[src/rtl/ctrl_ramdrv_ringwr_pkg.sv]
// Shared controller package for the ring-buffer drivers.
// Provides the ring FSM state encoding and the offset-to-address
// zero-extension macro that both the write and read drivers use.
// Optional feature macro seen by the drivers: CTRL_RINGWR_PRIME_EN.

`ifndef CTRL_OFF2ADDR
// Zero-extend a ring offset to the RAM address width before address adds.
`define CTRL_OFF2ADDR(off, aw) ((aw)'(off))
`endif

package ctrl_ramdrv_ringwr_pkg;

  typedef logic [1:0] ringwr_state_t;

  localparam ringwr_state_t UNCFG = 2'd0;
  localparam ringwr_state_t RUN   = 2'd1;
  localparam ringwr_state_t HOLD  = 2'd2;

endpackage

[src/rtl/ctrl_ramdrv_ringwr_if.sv]
// Sample-in stream and RAM write port of the ring write driver.
// slave: the driver side; master: the producer / RAM model side.

interface ctrl_ramdrv_ringwr_if #(
  parameter int DATA_ADDRESS_WIDTH = 12,
  parameter int SAMPLE_WIDTH       = 16
);

  logic                          s_valid;
  logic                          s_ready;
  logic [SAMPLE_WIDTH-1:0]       s_data;
  logic                          ram_we;
  logic [DATA_ADDRESS_WIDTH-1:0] ram_addr;
  logic [SAMPLE_WIDTH-1:0]       ram_wdata;

  modport slave (
    input  s_valid,
    input  s_data,
    output s_ready,
    output ram_we,
    output ram_addr,
    output ram_wdata
  );

  modport master (
    output s_valid,
    output s_data,
    input  s_ready,
    input  ram_we,
    input  ram_addr,
    input  ram_wdata
  );

endinterface

[src/rtl/ctrl_ramdrv_ringwr_hold.sv]
// Single-entry hold register with a valid flag. Parks one sample while a
// read pass locks the ring. flush beats load, load beats release.

module ctrl_ringwr_hold #(
  parameter int W = 16
) (
  input  logic         clk,
  input  logic         clr,
  input  logic         load_i,
  input  logic         rls_i,
  input  logic         flush_i,
  input  logic [W-1:0] din_i,
  output logic         valid_o,
  output logic [W-1:0] dout_o
);

  logic         valid_q, valid_d;
  logic [W-1:0] data_q, data_d;

  // Next value of the hold entry from the flush/load/release controls.
  always_comb begin
    valid_d = valid_q;
    data_d  = data_q;
    if (flush_i) begin
      valid_d = 1'b0;
      data_d  = '0;
    end else if (load_i) begin
      valid_d = 1'b1;
      data_d  = din_i;
    end else if (rls_i) begin
      valid_d = 1'b0;
    end else begin
      valid_d = valid_q;
    end
  end

  // Hold entry storage; a reset discards any parked sample.
  always_ff @(posedge clk or posedge clr) begin
    if (clr) begin
      valid_q <= 1'b0;
      data_q  <= '0;
    end else begin
      valid_q <= valid_d;
      data_q  <= data_d;
    end
  end

  assign valid_o = valid_q;
  assign dout_o  = data_q;

endmodule

[src/rtl/ctrl_ramdrv_ringwr.sv]
// Write-side driver for the per-channel sample ring in data RAM.
// Writes each accepted sample to the next ring slot between data_uptr and
// data_lptr, publishes the newest slot as head_offset, and parks one
// sample while rd_lock is high so the head never moves during a read pass.
// Optional feature: CTRL_RINGWR_PRIME_EN builds the fill counter.

module ctrl_ramdrv_ringwr
  import ctrl_ramdrv_ringwr_pkg::*;
#(
  parameter int DATA_ADDRESS_WIDTH = 12,
  parameter int DATA_OFFSET_WIDTH  = 10,
  parameter int SAMPLE_WIDTH       = 16
) (
  input  logic                         clk,
  input  logic                         clr,
  input  logic                         init,
  input  logic [DATA_ADDRESS_WIDTH-1:0] data_uptr,
  input  logic [DATA_ADDRESS_WIDTH-1:0] data_lptr,
  input  logic                         rd_lock,
  ctrl_ramdrv_ringwr_if.slave          bus,
  output logic [DATA_OFFSET_WIDTH-1:0] head_offset,
  output logic                         new_sample,
  output logic                         cfg_err,
  output logic                         primed,
  output logic [DATA_OFFSET_WIDTH:0]   fill_count
);

  localparam int AW = DATA_ADDRESS_WIDTH;
  localparam int OW = DATA_OFFSET_WIDTH;
  localparam int SW = SAMPLE_WIDTH;

  ringwr_state_t state_q, state_d;
  logic [AW-1:0] uptr_q, uptr_d;
  logic [AW-1:0] lptr_q, lptr_d;
  logic [OW-1:0] head_q, head_d;
  logic          we_q, we_d;
  logic [AW-1:0] addr_q, addr_d;
  logic [SW-1:0] wdata_q, wdata_d;
  logic          new_q, new_d;
  logic          err_q, err_d;

  logic [AW-1:0] diff_s;
  logic          legal_s;
  logic          wrap_s;
  logic [OW-1:0] nxt_s;
  logic          commit_s;
  logic [SW-1:0] cdata_s;
  logic          hold_load_s, hold_rls_s, hold_flush_s;
  logic          hold_valid_s;
  logic [SW-1:0] hold_data_s;

  // Bounds legality: lptr must not be below uptr and the ring must fit the offset range.
  assign diff_s  = data_lptr - data_uptr;
  assign legal_s = (data_lptr >= data_uptr) &&
                   (64'(diff_s) < (64'd1 << OW));

  // Next slot wraps on address compare against the upper bound.
  assign wrap_s = ((uptr_q + `CTRL_OFF2ADDR(head_q, AW)) == lptr_q);
  assign nxt_s  = wrap_s ? {OW{1'b0}} : (head_q + OW'(1));

  // Ready depends only on state and init so there is no combinational path from s_valid.
  assign bus.s_ready = (state_q == RUN) && !init;

  ctrl_ringwr_hold #(.W(SW)) u_hold (
    .clk     (clk),
    .clr     (clr),
    .load_i  (hold_load_s),
    .rls_i   (hold_rls_s),
    .flush_i (hold_flush_s),
    .din_i   (bus.s_data),
    .valid_o (hold_valid_s),
    .dout_o  (hold_data_s)
  );

  // Next-state logic; init wins over any stream or lock activity.
  always_comb begin
    state_d = state_q;
    if (init) begin
      state_d = legal_s ? RUN : UNCFG;
    end else begin
      case (state_q)
        UNCFG: state_d = UNCFG;
        RUN: begin
          if (bus.s_valid && rd_lock) begin
            state_d = HOLD;
          end else begin
            state_d = RUN;
          end
        end
        HOLD: begin
          if (!rd_lock) begin
            state_d = RUN;
          end else begin
            state_d = HOLD;
          end
        end
        default: state_d = UNCFG;
      endcase
    end
  end

  // Commit decision, hold controls and next values of the registered outputs.
  always_comb begin
    commit_s     = 1'b0;
    cdata_s      = bus.s_data;
    hold_load_s  = 1'b0;
    hold_rls_s   = 1'b0;
    hold_flush_s = 1'b0;
    if (init) begin
      hold_flush_s = 1'b1;
    end else begin
      case (state_q)
        RUN: begin
          if (bus.s_valid) begin
            if (rd_lock) begin
              hold_load_s = 1'b1;
            end else begin
              commit_s = 1'b1;
            end
          end else begin
            commit_s = 1'b0;
          end
        end
        HOLD: begin
          if (!rd_lock) begin
            commit_s   = hold_valid_s;
            cdata_s    = hold_data_s;
            hold_rls_s = 1'b1;
          end else begin
            commit_s = 1'b0;
          end
        end
        default: commit_s = 1'b0;
      endcase
    end

    uptr_d = init ? data_uptr : uptr_q;
    lptr_d = init ? data_lptr : lptr_q;

    if (init && legal_s) begin
      head_d = OW'(diff_s);
    end else if (commit_s) begin
      head_d = nxt_s;
    end else begin
      head_d = head_q;
    end

    we_d    = commit_s;
    new_d   = commit_s;
    addr_d  = commit_s ? (uptr_q + `CTRL_OFF2ADDR(nxt_s, AW)) : {AW{1'b0}};
    wdata_d = commit_s ? cdata_s : {SW{1'b0}};
    err_d   = init && !legal_s;
  end

  // FSM state register.
  always_ff @(posedge clk or posedge clr) begin
    if (clr) begin
      state_q <= UNCFG;
    end else begin
      state_q <= state_d;
    end
  end

  // Ring bounds, head and RAM write port registers.
  always_ff @(posedge clk or posedge clr) begin
    if (clr) begin
      uptr_q  <= '0;
      lptr_q  <= '0;
      head_q  <= '0;
      we_q    <= 1'b0;
      addr_q  <= '0;
      wdata_q <= '0;
      new_q   <= 1'b0;
      err_q   <= 1'b0;
    end else begin
      uptr_q  <= uptr_d;
      lptr_q  <= lptr_d;
      head_q  <= head_d;
      we_q    <= we_d;
      addr_q  <= addr_d;
      wdata_q <= wdata_d;
      new_q   <= new_d;
      err_q   <= err_d;
    end
  end

`ifdef CTRL_RINGWR_PRIME_EN
  logic [OW:0] len_q, len_d;
  logic [OW:0] fill_q, fill_d;
  logic        primed_q, primed_d;

  // Fill counter saturates at the ring length; primed latches when it gets there.
  always_comb begin
    len_d    = len_q;
    fill_d   = fill_q;
    primed_d = primed_q;
    if (init) begin
      len_d    = legal_s ? ((OW + 1)'(diff_s) + (OW + 1)'(1)) : len_q;
      fill_d   = '0;
      primed_d = 1'b0;
    end else if (commit_s) begin
      if (fill_q < len_q) begin
        fill_d = fill_q + (OW + 1)'(1);
      end else begin
        fill_d = fill_q;
      end
      primed_d = primed_q || (fill_d == len_q);
    end else begin
      fill_d = fill_q;
    end
  end

  // Fill counter registers.
  always_ff @(posedge clk or posedge clr) begin
    if (clr) begin
      len_q    <= '0;
      fill_q   <= '0;
      primed_q <= 1'b0;
    end else begin
      len_q    <= len_d;
      fill_q   <= fill_d;
      primed_q <= primed_d;
    end
  end

  assign fill_count = fill_q;
  assign primed     = primed_q;
`else
  logic primed_q;

  // Without the fill counter, primed simply tracks a configured ring.
  always_ff @(posedge clk or posedge clr) begin
    if (clr) begin
      primed_q <= 1'b0;
    end else begin
      primed_q <= (state_d != UNCFG);
    end
  end

  assign fill_count = '0;
  assign primed     = primed_q;
`endif

  assign bus.ram_we    = we_q;
  assign bus.ram_addr  = addr_q;
  assign bus.ram_wdata = wdata_q;
  assign head_offset   = head_q;
  assign new_sample    = new_q;
  assign cfg_err       = err_q;

endmodule

[src/flat_wrapper.sv]
// flat-port wrapper written by rule: the top's interface ports become plain ports
module ctrl_ramdrv_ringwr_flat import ctrl_ramdrv_ringwr_pkg::*;
#(
  parameter int DATA_ADDRESS_WIDTH = 12,
  parameter int DATA_OFFSET_WIDTH  = 10,
  parameter int SAMPLE_WIDTH       = 16
)
  (clk, clr, init, data_uptr, data_lptr, rd_lock, head_offset, new_sample, cfg_err, primed, fill_count, bus_s_valid, bus_s_data, bus_s_ready, bus_ram_we, bus_ram_addr, bus_ram_wdata);
  ctrl_ramdrv_ringwr_if #(.DATA_ADDRESS_WIDTH(DATA_ADDRESS_WIDTH), .SAMPLE_WIDTH(SAMPLE_WIDTH)) bus_i ();
  input  logic clk;
  input  logic clr;
  input  logic init;
  input  logic [DATA_ADDRESS_WIDTH-1:0] data_uptr;
  input  logic [DATA_ADDRESS_WIDTH-1:0] data_lptr;
  input  logic rd_lock;
  output logic [DATA_OFFSET_WIDTH-1:0] head_offset;
  output logic new_sample;
  output logic cfg_err;
  output logic primed;
  output logic [DATA_OFFSET_WIDTH:0] fill_count;
  input wire logic [$bits(bus_i.s_valid)-1:0] bus_s_valid;
  input wire logic [$bits(bus_i.s_data)-1:0] bus_s_data;
  output wire logic [$bits(bus_i.s_ready)-1:0] bus_s_ready;
  output wire logic [$bits(bus_i.ram_we)-1:0] bus_ram_we;
  output wire logic [$bits(bus_i.ram_addr)-1:0] bus_ram_addr;
  output wire logic [$bits(bus_i.ram_wdata)-1:0] bus_ram_wdata;
  assign bus_i.s_valid = bus_s_valid;
  assign bus_i.s_data = bus_s_data;
  assign bus_s_ready = bus_i.s_ready;
  assign bus_ram_we = bus_i.ram_we;
  assign bus_ram_addr = bus_i.ram_addr;
  assign bus_ram_wdata = bus_i.ram_wdata;
  ctrl_ramdrv_ringwr #(.DATA_ADDRESS_WIDTH(DATA_ADDRESS_WIDTH), .DATA_OFFSET_WIDTH(DATA_OFFSET_WIDTH), .SAMPLE_WIDTH(SAMPLE_WIDTH)) u_core (.clk(clk), .clr(clr), .init(init), .data_uptr(data_uptr), .data_lptr(data_lptr), .rd_lock(rd_lock), .bus(bus_i), .head_offset(head_offset), .new_sample(new_sample), .cfg_err(cfg_err), .primed(primed), .fill_count(fill_count));
endmodule
[config.mk]
export PLATFORM = asap7
export DESIGN_NAME = ctrl_ramdrv_ringwr_flat
export DESIGN_NICKNAME = d
export VERILOG_FILES = /design/src/rtl/ctrl_ramdrv_ringwr_pkg.sv /design/src/rtl/ctrl_ramdrv_ringwr_if.sv /design/src/rtl/ctrl_ramdrv_ringwr_hold.sv /design/src/rtl/ctrl_ramdrv_ringwr.sv /design/src/flat_wrapper.sv
export SDC_FILE = /design/constraint.sdc
export NUM_CORES = 1
export LEC_CHECK = 0
export BUFFER_PORTS_ARGS = -buffer_cell BUFx2_ASAP7_75t_R
export CAP_MARGIN = 15
export CELL_PAD_IN_SITES_DETAIL_PLACEMENT = 1
export CELL_PAD_IN_SITES_GLOBAL_PLACEMENT = 1
export CORE_ASPECT_RATIO = 0.7
export CORE_MARGIN = 1.2
export CORE_UTILIZATION = 47
export CORNER = WC
export CTS_CLUSTER_SIZE = 20
export DETAILED_ROUTE_END_ITERATION = 8
export MAX_ROUTING_LAYER = M5
export PLACE_DENSITY_LB_ADDON = 0.12
export REMOVE_ABC_BUFFERS = 1
export SLEW_MARGIN = 0
export SYNTH_ARGS = -nofsm -noshare
export SYNTH_HDL_FRONTEND = slang
export SYNTH_HIERARCHICAL = 1
export SYNTH_MINIMUM_KEEP_SIZE = 0
export SYNTH_SLANG_ARGS = --single-unit
[constraint.sdc]
# times in ps, capacitances in fF
create_clock -name clk -period 1010 [get_ports clk]
set_clock_uncertainty 5 [all_clocks]
set_input_delay 0 -clock clk [delete_from_list [all_inputs] [get_ports clk]]
set_output_delay 0 -clock clk [all_outputs]
set_load 5 [all_outputs]
* Word level (Yosys, flattened, before mapping) *
Index checks and enable logic that the tools add are counted.

word-level totals
  bits in registers = 84
  input port bits = 45
  output and inout port bits = 54
  word-level logic and storage cells = 61

cells by class
  add/subtract/negate cells = 4
  order comparisons = 2
  equal/unequal tests = 3
  muxes and demuxes = 30
  reductions and logical operators = 11

operators by type and width
  operator                                                                         number
  16-bit two-way mux                                                               6
  10-bit two-way mux                                                               3
  12-bit by 10-bit adder with 12-bit output                                        2
  1-bit two-way mux                                                                15
  12-bit equality test                                                             1
  12-bit greater-or-equal comparator                                               1
  12-bit by 11-bit less-than comparator with 1-bit output (second input constant)  1
  12-bit two-way mux                                                               1
  12-bit subtractor                                                                1
  10-bit by 1-bit adder with 10-bit output (second input constant)                 1
  2-bit two-way mux                                                                3
  2-bit nonzero test                                                               3
  1-bit logical AND                                                                5
  2-bit case mux with 2 select lines                                               1
  3-bit nonzero test                                                               1
  2-bit by 1-bit equality test with 1-bit output (second input constant)           1
  2-bit equality test (second input constant)                                      1
  1-bit zero test                                                                  2
  1-bit case mux with 2 select lines                                               1

* Longest topological paths before layout *
Gate-level depths: netlist of run 1.

  depth after elaboration = 6
  mapped depth = 23
  depth with buffers taken out = 23

* By module *
The synthesis of run 1 kept the hierarchy.

by module, submodules not included
  module              times used  cells each  area an instance (um^2)  sequential area each (um^2)
  ctrl_ramdrv_ringwr  1           583         77.741                   25.398
  ctrl_ringwr_hold    1           91          12.641                   6.444

* Least setup slack after synthesis of run 1 *
OpenSTA, ideal clock, no wires.

  kind = reg2reg
  start point = reg u_core.head_q[1], in the netlist u_core/head_offset[1]
  end point = reg u_core.addr_q[11], in the netlist u_core/bus.ram_addr[11]
  setup time = 34.1 ps
  arrival = 780.8 ps
  data required time = 970.9 ps
  setup slack = 190.1 ps
  stages on the path, launching flop included = 16
  path buffers = 2
  clock period less this slack = 819.9 ps
  path through = DFFASRHQNx1 -> BUFx6f -> INVx1 -> FAx1 -> XOR2x2 -> XNOR2x2 -> OR3x1 -> OR4x1 -> AO21x1 -> OR5x1 -> BUFx4f -> AND3x2 -> XNOR2x1 -> AO31x2 -> AND3x1 -> OA21x2

between the ends
  word-level cells in the longest chain between the ends = 5
  elaborated cells on any way between the ends = 6
  classes of those cells = add/sub: 3; eq/ne: 1; mux: 2

RTL lines
  what                                                            line                       RTL
  start, declared                                                 ctrl_ramdrv_ringwr.sv:35   logic [OW-1:0] head_q, head_d;
  start signal, assigned                                          ctrl_ramdrv_ringwr.sv:169  head_q <= '0;
  start signal, assigned                                          ctrl_ramdrv_ringwr.sv:178  head_q <= head_d;
  12-bit by 10-bit adder with 12-bit output (no source line)      n/a
  12-bit equality test                                            ctrl_ramdrv_ringwr.sv:58   assign wrap_s = ((uptr_q + `CTRL_OFF2ADDR(head_q, AW)) == lptr_q);
  10-bit two-way mux (*)                                          ctrl_ramdrv_ringwr.sv:59   assign nxt_s = wrap_s ? {OW{1'b0}} : (head_q + OW'(1));
  12-bit by 10-bit adder with 12-bit output (no source line) (*)  n/a
  12-bit two-way mux (*)                                          ctrl_ramdrv_ringwr.sv:150  addr_d = commit_s ? (uptr_q + `CTRL_OFF2ADDR(nxt_s, AW)) : {AW{1'b0}};
  net u_core.addr_d[11]                                           ctrl_ramdrv_ringwr.sv:37   logic [AW-1:0] addr_q, addr_d;
  end signal, assigned                                            ctrl_ramdrv_ringwr.sv:180  addr_q <= addr_d;
  end, declared                                                   ctrl_ramdrv_ringwr.sv:37

The timed path passes the listed nets; every way through them passes the cells marked *.
A chain may end at the register's enable or synchronous reset.

* Worst setup path in the final report of run 1 *
  start point = in data_uptr[1]
  end point = reg u_core.head_q[9], in the netlist u_core/head_offset[9]

between the ends
  word-level cells in the longest chain between the ends = 5
  elaborated cells on any way between the ends = 7
  classes of those cells = add/sub: 1; order compare: 2; mux: 1; reduce/logical: 3

RTL lines
  what                                                      line                       RTL
  start, declared                                           flat_wrapper.sv:13         input logic [DATA_ADDRESS_WIDTH-1:0] data_uptr;
  12-bit subtractor                                         ctrl_ramdrv_ringwr.sv:53   assign diff_s = data_lptr - data_uptr;
  12-bit by 11-bit less-than comparator with 1-bit output   ctrl_ramdrv_ringwr.sv:55   (64'(diff_s) < (64'd1 << OW));
  1-bit logical AND                                         ctrl_ramdrv_ringwr.sv:54   assign legal_s = (data_lptr >= data_uptr) &&
  1-bit logical AND                                         ctrl_ramdrv_ringwr.sv:140  if (init && legal_s) begin
  10-bit two-way mux or 2-bit nonzero test (tied branches)  n/a

Parallel ways exist; a longest one is shown, timed or not.

==> reports/qor.csv, run 1 <==
stage;metric;value;unit
run_status;status;completed;
clock_network;htreeDepth;3;
yosys;synth_area;90.4;um^2
cells_and_area;area_delta_synth_final;23.0;%
yosys;synth_top_area_cell;DFFASRHQNx1;
clock_network;clock_sinks;84;
yosys;yosysWarnings;34;
setup_path;critPathSlowestCell;AND2x2;
floorplanning;chipHeight;14.0;um
setup_path;path_buf_inv;9;
detailed_routing;first_pass_iters;4;
placement;dpl_cell_area;99.1;um^2
cells_and_area;fillers;1445;
yosys;synth_area_per_cell;0.134;um^2
floorplanning;die_area;266;um^2
cells_and_area;final_common_cell;BUFx2;
setup_path;cpMostUsedCell;INVx1;
global_routing;grt_max_degree;47;
setup_path;endpoint_kind;flop;
global_routing;grt-ovfl-total;0;
power;ir_drop;1760;uV
cells_and_area;utilization;59.3;%
detailed_routing;drtAntennaViolNets;0;
timing;hold_viol_final;0;
cells_and_area;nets;1009;
yosys;ys_top_cells_by_area;DFFASRHQNx1 (35%), XNOR2x2 (6.6%), OA21x2 (6.2%), AND2x2 (5.7%), INVx1 (4.8%);
yosys;synth_cells;674;
setup_path;endpoint;u_core/head_offset[9];
power;pwr_density_cell;2850;nW/um^2
yosys;synth_compound_area_share;19.3;%
timing;tightest_slew;250;ps
setup_path;crit_type;in2reg;
setup_path;crit_arrival;977;ps
timing;finalSetupViolCount;0;
timing;max_freq;1120;MHz
timing;rsz0062_at_grt;false;
detailed_routing;drt-m2-wl;867;um
setup_path;worst-path-stages;25;
power;p_leak;1.15;uW
detailed_routing;viasPerCell;6.70;
setup_path;crit_path_start_kind;primary input;
cells_and_area;layout_common_cells;BUFx2 (236), INVx1 (98), DFFASRHQNx1 (84), TIEHIx1 (84), AND2x2 (59);
yosys;synthAdderAreaFrac;3.76;%
detailed_routing;drc;0;
yosys;yosysUniqueCellTypes;50;
detailed_routing;wl_m4;218;um
setup_path;r2r-end;u_core/bus.ram_addr[10];
run;maxCapViolations;0;
clock_network;cts_buffers;9;
detailed_routing;wire_per_inst;2.11;um
floorplanning;die_w;19.0;um
setup_path;crit_start;data_uptr[1];
clock_network;cts_resized;0;
setup_path;crit_required;1096;ps
yosys;synth-xor-area-share;11.5;%
clock_network;clk_transition_reported_paths;42;ps
detailed_routing;wl_m3;1060;um
detailed_routing;vias;7009;
timing;finalCritPeriodShare;88.2;%
timing;fin_crit;890;ps
hold_path;hold_path.class;in2async;
placement;preCtsSetupSlack;64.9;ps
global_routing;grt_pass1_wl;3490;um
timing;finalSetupTns;0;ps
floorplanning;floorplan.initialDensity;48.2;%
detailed_routing;drt_iter0_drc;147;
yosys;yosys.area_share.simple;19.6;%
timing;maxSlewViolCount;0;
global_routing;grt_usage;13.3;%
cells_and_area;antenna_cells;0;
placement;place.detailed.hpwl;1590;um
yosys;ys_seq_area_share;35.2;%
setup_path;path_delay_family;adder cells;
clock_network;cts_root_buffer;BUFx4;
global_routing;grt_pass1_vias;6766;
yosys;synth_comb_area_leader;simple AND/OR/NAND/NOR gates;
setup_path;critical-path-max-stage-delay;65;ps
floorplanning;io_pins;99;
setup_path;cp_max_fo;11;
setup_path;timing.rr.start;u_core/uptr_q[1];
detailed_routing;wirelength;2210;um
clock_network;cts_buffer_depth;2;
setup_path;worstRegToRegCells;13;
timing;maxSlewHeadroom;21.8;%
yosys;ys_ff_latch;84;
yosys;netlist.area_leader.share;35.2;%
floorplanning;core;187;um^2
setup_path;regToRegSetupSlack;124;ps
cells_and_area;drive_gt1_share;49.1;%
cells_and_area;stdcell_area;111;um^2
floorplanning;rows;42;
timing;fin_ws;120;ps
placement;globalplace.congestion;0.648;
clock_network;cts_tree;done;
placement;portBuffers;87;
clock_network;clk_latency;98;ps
## cells by family (layout without fill, tap and decap cells)
logic type      count (synthesis)  count (layout)
compound gates                155             155
xor+xnor                       64              64
fa+ha+maj                      22              22
buf+inv                       157             353
flops                          84              84
other cells                     3              95
simple gates                  189             189
## power by group
part | switching [uW] | internal (uW)
Clock | 29.8 | 19.1
Sequential | 13.4 | 61.7
Combinational | 93.6 | 98.6
## flip-flops by register name (all words and copies together), names as in the netlist
register / flops
u_core/u_hold/valid_o: 1
u_core/head_offset: 10
u_core/uptr_q: 12
u_core/bus.ram_wdata: 16
u_core/u_hold/dout_o: 16
u_core/state_q: 2
u_core/bus.ram_addr: 12
u_core/primed: 1
u_core/lptr_q: 12
u_core/new_sample: 1
u_core/cfg_err: 1
## cell usage after synthesis, drive strengths merged
library cell,instances
FA,7
NOR2,29
AOI211,3
BUF,55
AO222,2
AOI21,5
OA222,1
NOR3,3
OR4,9
OA31,3
AO31,1
NAND3,3
OAI21,7
AND5,1
AND2,62
AO32,7
AO22,1
OR5,2
OAI22,3
AO211,1
XOR2,16
AO221,9
OR2,10
MAJ,15
AND3,14
INV,102
AND4,6
AOI22,2
OA22,6
TIEHI,2
TIELO,1
DFFASRHQN,84
OA211,2
OA21,55
OR3,13
NAND2,37
XNOR2,48
AO21,47
## per-stage QoR
stage	power (uW)	cells	hold slack [ps]
2_1_floorplan	232	711	-1.11
3_3_place_gp	258	894	37.7
3_5_place_dp	261	894	37.9
4_1_cts	316	1035	0.578
5_1_grt	330	1046	0.493
6_report	317	1046	3.65
## layout make-up
class / instances / area, um^2 / share of cell area (%)
Multi-Input combinational cell: 430 / 48.9 / 44.0
Sequential cell: 84 / 31.8 / 28.6
Timing Repair Buffer: 235 / 17.1 / 15.4
Inverter: 102 / 4.55 / 4.09
Tie cell: 95 / 4.16 / 3.74
Tap cell: 84 / 2.45 / 2.20
Clock buffer: 11 / 1.20 / 1.08
Clock inverter: 5 / 0.919 / 0.826
## worst min-delay path, delay by kind of cell
kind,cells,cell delay [ps]
buf+inv,4,166
## metal layers
| metal | part of all wire (%) | vias up | global-route usage, % |
|---|---|---|---|
| M1 | - | 2615 | - |
| M2 | 39 | 3888 | 24.2 |
| M3 | 48 | 435 | 20.7 |
| M4 | 9.9 | 71 | 2.54 |
| M5 | 2.7 | 0 | 2.44 |
| M6 | 0 | 0 | - |
| M7 | 0 | - | - |
## repair_timing
item                                   CTS  global route
hold buffers                           125            11
endpoints found under the hold margin  131            11
setup buffers                            0             0
## how the worst min path moves through the flow
stage,start,end,slack [ps],cells after the start
CTS,bus_s_data[14],u_core/bus.ram_wdata[14],0.6,5
detailed placement,data_lptr[5],u_core/lptr_q[5],38,2
finish,clr,u_core/bus.ram_wdata[7],4,4
global route,bus_s_data[6],u_core/u_hold/dout_o[6],0.5,5
global placement,data_lptr[5],u_core/lptr_q[5],38,2
floorplan,rd_lock,u_core/state_q[1],-1,1
No activity file was read; power rests on OpenSTA's default activity.
==> run 2, diff against run 1 <==
==> constraint.sdc (replaced) <==
# times in ps, capacitances in fF
create_clock -name clk -period 1010 [get_ports clk]
set_clock_uncertainty 5 [all_clocks]
set_input_delay 202 -clock clk [delete_from_list [all_inputs] [get_ports clk]]
set_output_delay 202 -clock clk [all_outputs]
set_load 5 [all_outputs]
==> reports/qor.csv, run 2 (same netlist as run 1, synthesis figures left out) <==
stage;metric;value;unit;change
clock_network;cts_buffers;9;;unchanged
detailed_routing;drt_iter0_drc;143;;-2.7%
timing;finalSetupTns;0;ps;unchanged
setup_path;crit_required;1096;ps;about the same
timing;maxSlewHeadroom;24.5;%;+2.7 points
floorplanning;rows;42;;unchanged
setup_path;path_delay_family;adder cells;;
timing;rsz0062_at_grt;false;;
cells_and_area;final_common_cell;BUFx2;;
global_routing;grt_pass1_vias;6069;;-10%
clock_network;clock_sinks;84;;unchanged
detailed_routing;drc;0;;unchanged
timing;fin_ws;64.7;ps;-54.8 ps
hold_path;worstHoldStart;u_core/lptr_q[11];;
power;p_total;310;uW;-2.3%
hold_path;hold_path.class;reg2reg;;
timing;max_freq;1060;MHz;-5.8%
timing;hold_viol_final;0;;unchanged
cells_and_area;area_delta_synth_final;12.8;%;
setup_path;cpMostUsedCell;INVx1;;
setup_path;regToRegSetupSlack;107;ps;-17 ps
setup_path;cp_max_fo;8;;-3
detailed_routing;wl_m4;161;um;-26%
placement;place.detailed.hpwl;1600;um;+0.55%
clock_network;postCtsHoldBufs;0;;-100%
run;maxCapViolations;0;;unchanged
detailed_routing;wire_per_inst;2.16;um;+2.6%
detailed_routing;vias;6264;;-11%
timing;finalCritPeriodShare;93.6;%;+5.4 points
global_routing;grt_pass1_wl;3120;um;-11%
floorplanning;floorplan.initialDensity;48.2;%;unchanged
placement;portBuffers;87;;unchanged
clock_network;cts_buffer_depth;2;;unchanged
clock_network;cts_resized;0;;unchanged
setup_path;critPathSlowestCell;MAJx2;;
timing;finalSetupViolCount;0;;unchanged
placement;preCtsSetupSlack;-47.6;ps;-112 ps
cells_and_area;drive_gt1_share;41.2;%;-7.9 points
hold_path;worstHoldPathCells;2;;
setup_path;path_buf_inv;8;;-1
power;ir_drop;1640;uV;-6.7%
setup_path;crit_path_start_kind;primary input;;
setup_path;endpoint_kind;flop;;
clock_network;cts_tree;done;;
setup_path;crit_type;in2reg;;
floorplanning;core;187;um^2;unchanged
detailed_routing;first_pass_iters;4;;unchanged
cells_and_area;antenna_cells;0;;unchanged
clock_network;clk_transition_reported_paths;45;ps;+3 ps
clock_network;post-cts-setup-buffer-count;0;;unchanged
detailed_routing;wirelength;1990;um;-10%
setup_path;critical-path-max-stage-delay;51;ps;-15 ps
clock_network;cts_root_buffer;BUFx4;;
clock_network;clk_latency;99;ps;about the same
cells_and_area;nets;880;;-13%
setup_path;crit_arrival;1031;ps;+54 ps
clock_network;htreeDepth;3;;unchanged
power;pwr_density_cell;3040;nW/um^2;+6.5%
power;p_leak;1.04;uW;-10%
placement;globalplace.congestion;0.607;;-6.3%
detailed_routing;wl_m3;902;um;-15%
timing;tightest_slew;242;ps;-8.68 ps
timing;fin_crit;945;ps;+54.8 ps
hold_path;min_to;u_core/lptr_q[11];;
cells_and_area;layout_common_cells;BUFx2 (105), INVx1 (98), DFFASRHQNx1 (84), TIEHIx1 (84), AND2x2 (59);;
floorplanning;io_pins;99;;unchanged
floorplanning;die_area;266;um^2;unchanged
floorplanning;chipHeight;14.0;um;unchanged
timing;maxSlewViolCount;0;;unchanged
global_routing;grt_max_degree;43;;-8.5%
global_routing;grt_usage;12.0;%;-1.3 points
detailed_routing;viasPerCell;6.83;;+1.9%
run_status;status;completed;;
detailed_routing;drt-m2-wl;867;um;unchanged
setup_path;worstRegToRegCells;13;;unchanged
setup_path;timing.rr.start;u_core/uptr_q[1];;
detailed_routing;drtAntennaViolNets;0;;unchanged
global_routing;grt-ovfl-total;0;;unchanged
floorplanning;die_w;19.0;um;unchanged
setup_path;r2r-end;u_core/bus.ram_addr[10];;
==> run 2: cell types whose count changed in the layout (fill, tap and decap cells not counted), sizes merged <==
cell / delta
BUF: -129
==> run 2: layout make-up <==
| class | instances | area, um^2 |
|---|---|---|
| Timing Repair Buffer | 106 | 7.87 |
| Inverter | 102 | 4.55 |
| Sequential cell | 84 | 31.8 |
| Fill cell | 1359 | 85.5 |
| Multi-Input combinational cell | 430 | 48.9 |
| Tap cell | 84 | 2.45 |
| Clock buffer | 11 | 1.20 |
| Clock inverter | 5 | 0.933 |
| Tie cell | 95 | 4.16 |
==> run 2: worst max-delay path by stage <==
stage                 start                     to  slack, ps  cells after the start
4_1_cts        data_lptr[0]  u_core/head_offset[8]         55                     25
6_report       data_lptr[0]  u_core/head_offset[8]         65                     25
3_3_place_gp   data_lptr[0]  u_core/head_offset[1]        -27                     25
5_1_grt        data_lptr[0]  u_core/head_offset[8]         21                     25
3_5_place_dp   data_lptr[0]  u_core/head_offset[8]        -48                     25
2_1_floorplan  data_lptr[0]  u_core/head_offset[9]        -37                     23
==> run 2: worst min-delay path: stages (launching register included) <==
cell and delay (ps):
DFFASRHQNx1 94, NAND2x1 16, OA21x2 25
==> run 2: metrics by stage <==
| step | cells | utilization [%] | hold WS, ps | cell area [um^2] |
|---|---|---|---|---|
| 2_1_floorplan | 711 | - | 96.4 | 89.4 |
| 3_3_place_gp | 901 | 53.3 | 99.0 | 99.8 |
| 3_5_place_dp | 901 | 53.3 | 101 | 99.8 |
| 4_1_cts | 917 | 54.4 | 100 | 102 |
| 5_1_grt | 917 | 54.4 | 104 | 102 |
| 6_report | 917 | 54.4 | 98.9 | 102 |
==> run 2: power by group <==
part / internal, uW / leakage, uW / switching, uW / total [uW]
clock network: 19.2 / 0.0285 / 30.8 / 50.0
logic: 93.3 / 0.833 / 91.4 / 186
registers: 61.7 / 0.177 / 12.5 / 74.4
==> run 2: layer usage <==
layer  track usage [%]  share of wire [%]  up-vias
M1                   -                  -     2354
M2                23.2                 44     3541
M3                17.4                 45      312
M4                2.44                8.1       57
M5                2.11                2.7        0
M6                   -                  0        0
M7                   -                  0        -
==> run 3, diff against run 2 <==
--- a/config.mk
+++ b/config.mk
@@ -5,7 +5,7 @@
 export SDC_FILE = /design/constraint.sdc
 export NUM_CORES = 1
 export LEC_CHECK = 0
-export BUFFER_PORTS_ARGS = -buffer_cell BUFx2_ASAP7_75t_R
+export BUFFER_PORTS_ARGS = -buffer_cell BUFx3_ASAP7_75t_R
 export CAP_MARGIN = 15
 export CELL_PAD_IN_SITES_DETAIL_PLACEMENT = 1
 export CELL_PAD_IN_SITES_GLOBAL_PLACEMENT = 1
==> reports/qor.csv, run 3 (same netlist as run 1, synthesis figures left out) <==
stage;metric;value;unit;change
run_status;status;completed;;
setup_path;crit_start;data_lptr[0];;
hold_path;hold_path.class;reg2reg;;
detailed_routing;drtAntennaViolNets;0;;unchanged
clock_network;clk_transition_reported_paths;41;ps;-5 ps
floorplanning;rows;42;;unchanged
clock_network;post-cts-setup-buffer-count;0;;unchanged
timing;maxSlewHeadroom;25.1;%;+0.58 points
power;sw_frac_of_total;42.7;%;-0.73 points
timing;fin_hold_ws;100;ps;+1.11 ps
cells_and_area;utilization;55.0;%;+0.57 points
cells_and_area;nets;881;;+0.11%
hold_path;worstHoldStart;u_core/lptr_q[10];;
timing;fin_crit;942;ps;-3.50 ps
floorplanning;io_pins;99;;unchanged
global_routing;grt_max_degree;48;;+12%
floorplanning;core;187;um^2;unchanged
detailed_routing;first_pass_iters;4;;unchanged
cells_and_area;layout_common_cells;INVx1 (98), BUFx3 (87), DFFASRHQNx1 (84), TIEHIx1 (84), AND2x2 (59);;
detailed_routing;wirelength;1990;um;+0.30%
floorplanning;die_area;266;um^2;unchanged
placement;preCtsSetupSlack;-36.8;ps;+10.7 ps
global_routing;grt_pass1_vias;6152;;+1.4%
cells_and_area;antenna_cells;0;;unchanged
floorplanning;die_w;19.0;um;unchanged
floorplanning;floorplan.initialDensity;48.2;%;unchanged
setup_path;endpoint_kind;flop;;
cells_and_area;drive_gt1_share;41.2;%;+0.071 points
floorplanning;chipHeight;14.0;um;unchanged
setup_path;cp_max_fo;8;;unchanged
placement;dpl_cell_area;101;um^2;+1.3%
power;ir_drop;1770;uV;+7.7%
global_routing;grt_pass1_wl;3140;um;+0.48%
detailed_routing;drc;0;;unchanged
detailed_routing;drt_iter0_drc;141;;-1.4%
timing;finalCritPeriodShare;93.2;%;-0.35 points
setup_path;crit_arrival;1025;ps;-6 ps
clock_network;cts_buffers;9;;unchanged
timing;hold_viol_final;0;;unchanged
detailed_routing;viasPerCell;6.85;;+0.23%
placement;portBuffers;87;;unchanged
cells_and_area;fillers;1376;;+1.3%
timing;finalSetupViolCount;0;;unchanged
setup_path;crit_path_start_kind;primary input;;
clock_network;htreeDepth;3;;unchanged
timing;maxSlewViolCount;0;;unchanged
setup_path;crit_type;in2reg;;
power;intPower;177;uW;+1.4%
power;p_leak;1.10;uW;+5.9%
cells_and_area;final_common_cell;INVx1;;
power;seqPwrFrac;24.0;%;about the same
cells_and_area;area_delta_synth_final;13.9;%;
setup_path;crit_required;1093;ps;-3 ps
placement;globalplace.congestion;0.605;;-0.38%
clock_network;cts_resized;0;;unchanged
timing;max_freq;1060;MHz;+0.37%
placement;place.detailed.hpwl;1610;um;+0.51%
detailed_routing;wire_per_inst;2.17;um;+0.19%
global_routing;grt_usage;12.0;%;+0.046 points
clock_network;cts_tree;done;;
timing;tightest_slew;240;ps;-1.86 ps
cells_and_area;stdcell_area;103;um^2;+1.0%
power;clkPwrFrac;15.3;%;-0.8 points
detailed_routing;vias;6285;;+0.34%
clock_network;cts_root_buffer;BUFx4;;
clock_network;postCtsHoldBufs;0;;unchanged
timing;fin_ws;68.2;ps;+3.50 ps
power;p_total;310;uW;+0.16%
power;pwr_density_cell;3010;nW/um^2;-0.88%
clock_network;cts_buffer_depth;2;;unchanged
setup_path;timing.rr.start;u_core/uptr_q[1];;
run;maxCapViolations;0;;unchanged
global_routing;grt-ovfl-total;0;;unchanged
clock_network;clk_latency;96;ps;-3 ps
timing;rsz0062_at_grt;false;;
power;power_switching;133;uW;-1.5%
power;power.share.combinational;60.7;%;+0.8 points
clock_network;clock_sinks;84;;unchanged
==> run 3: cell types whose count changed in the layout (fill, tap and decap cells not counted) <==
cell,delta
CKINVDCx6p67,-1
BUFx3,+87
BUFx2,-85
==> run 3: layer usage <==
| metal | up-vias | wire (um) | GRT usage [%] |
|---|---|---|---|
| M1 | 2358 | - | - |
| M2 | 3532 | 859 | 23.1 |
| M3 | 341 | 912 | 17.7 |
| M6 | 0 | 0 | - |
| M5 | 0 | 55 | 2.25 |
| M7 | - | 0 | - |
| M4 | 54 | 165 | 2.18 |
==> run 3: per-stage QoR <==
step | cells | TNS (ps)
4_1_cts | 918 | 0
5_1_grt | 918 | 0
6_report | 918 | 0
2_1_floorplan | 711 | -148
3_3_place_gp | 902 | -174
3_5_place_dp | 902 | -289
==> run 3: critical path, cell delays in order <==
cell and delay (ps):
BUFx3 19, INVx1 12, NAND2x1 23, FAx1 37, INVx1 29, FAx1 37
MAJx2 51, MAJx2 45, FAx1 31, INVx1 27, FAx1 36, INVx1 27
FAx1 41, INVx1 25, MAJx2 46, MAJx2 48, OR3x1 48, INVx1 15
AO21x1 23, AO21x1 30, AND2x2 36, NOR2x1 23, BUFx6f 42, AO21x1 34
AO21x1 33
==> run 3: power groups by stage <==
stage / Sequential [uW] / Clock [uW] / Combinational, uW
3_3_place_gp: 75.6 / 0 / 185
6_report: 74.4 / 47.6 / 188
5_1_grt: 75.0 / 51.0 / 197
3_5_place_dp: 75.9 / 0 / 188
2_1_floorplan: 77.0 / 0 / 155
4_1_cts: 74.2 / 48.3 / 189
==> run 3: cell type report <==
cell class                      instances  area, um^2  share of cell area, %
Multi-Input combinational cell        430        48.9                   47.5
Sequential cell                        84        31.8                   30.9
Timing Repair Buffer                  107        9.21                   8.95
Inverter                              102        4.55                   4.42
Tie cell                               95        4.16                   4.04
Tap cell                               84        2.45                   2.38
Clock buffer                           12        1.27                   1.23
Clock inverter                          4       0.583                  0.566
==> run 3: final timing paths <==
path,end,slack (ps),cells after the start
max,u_core/head_offset[8],68,25
min,u_core/lptr_q[10],100,2
max reg2reg,u_core/bus.ram_addr[10],103,13
min reg2reg,u_core/lptr_q[10],100,2
max in group asynchronous,u_core/head_offset[9],672,3
min in group asynchronous,u_core/bus.ram_wdata[9],147,2
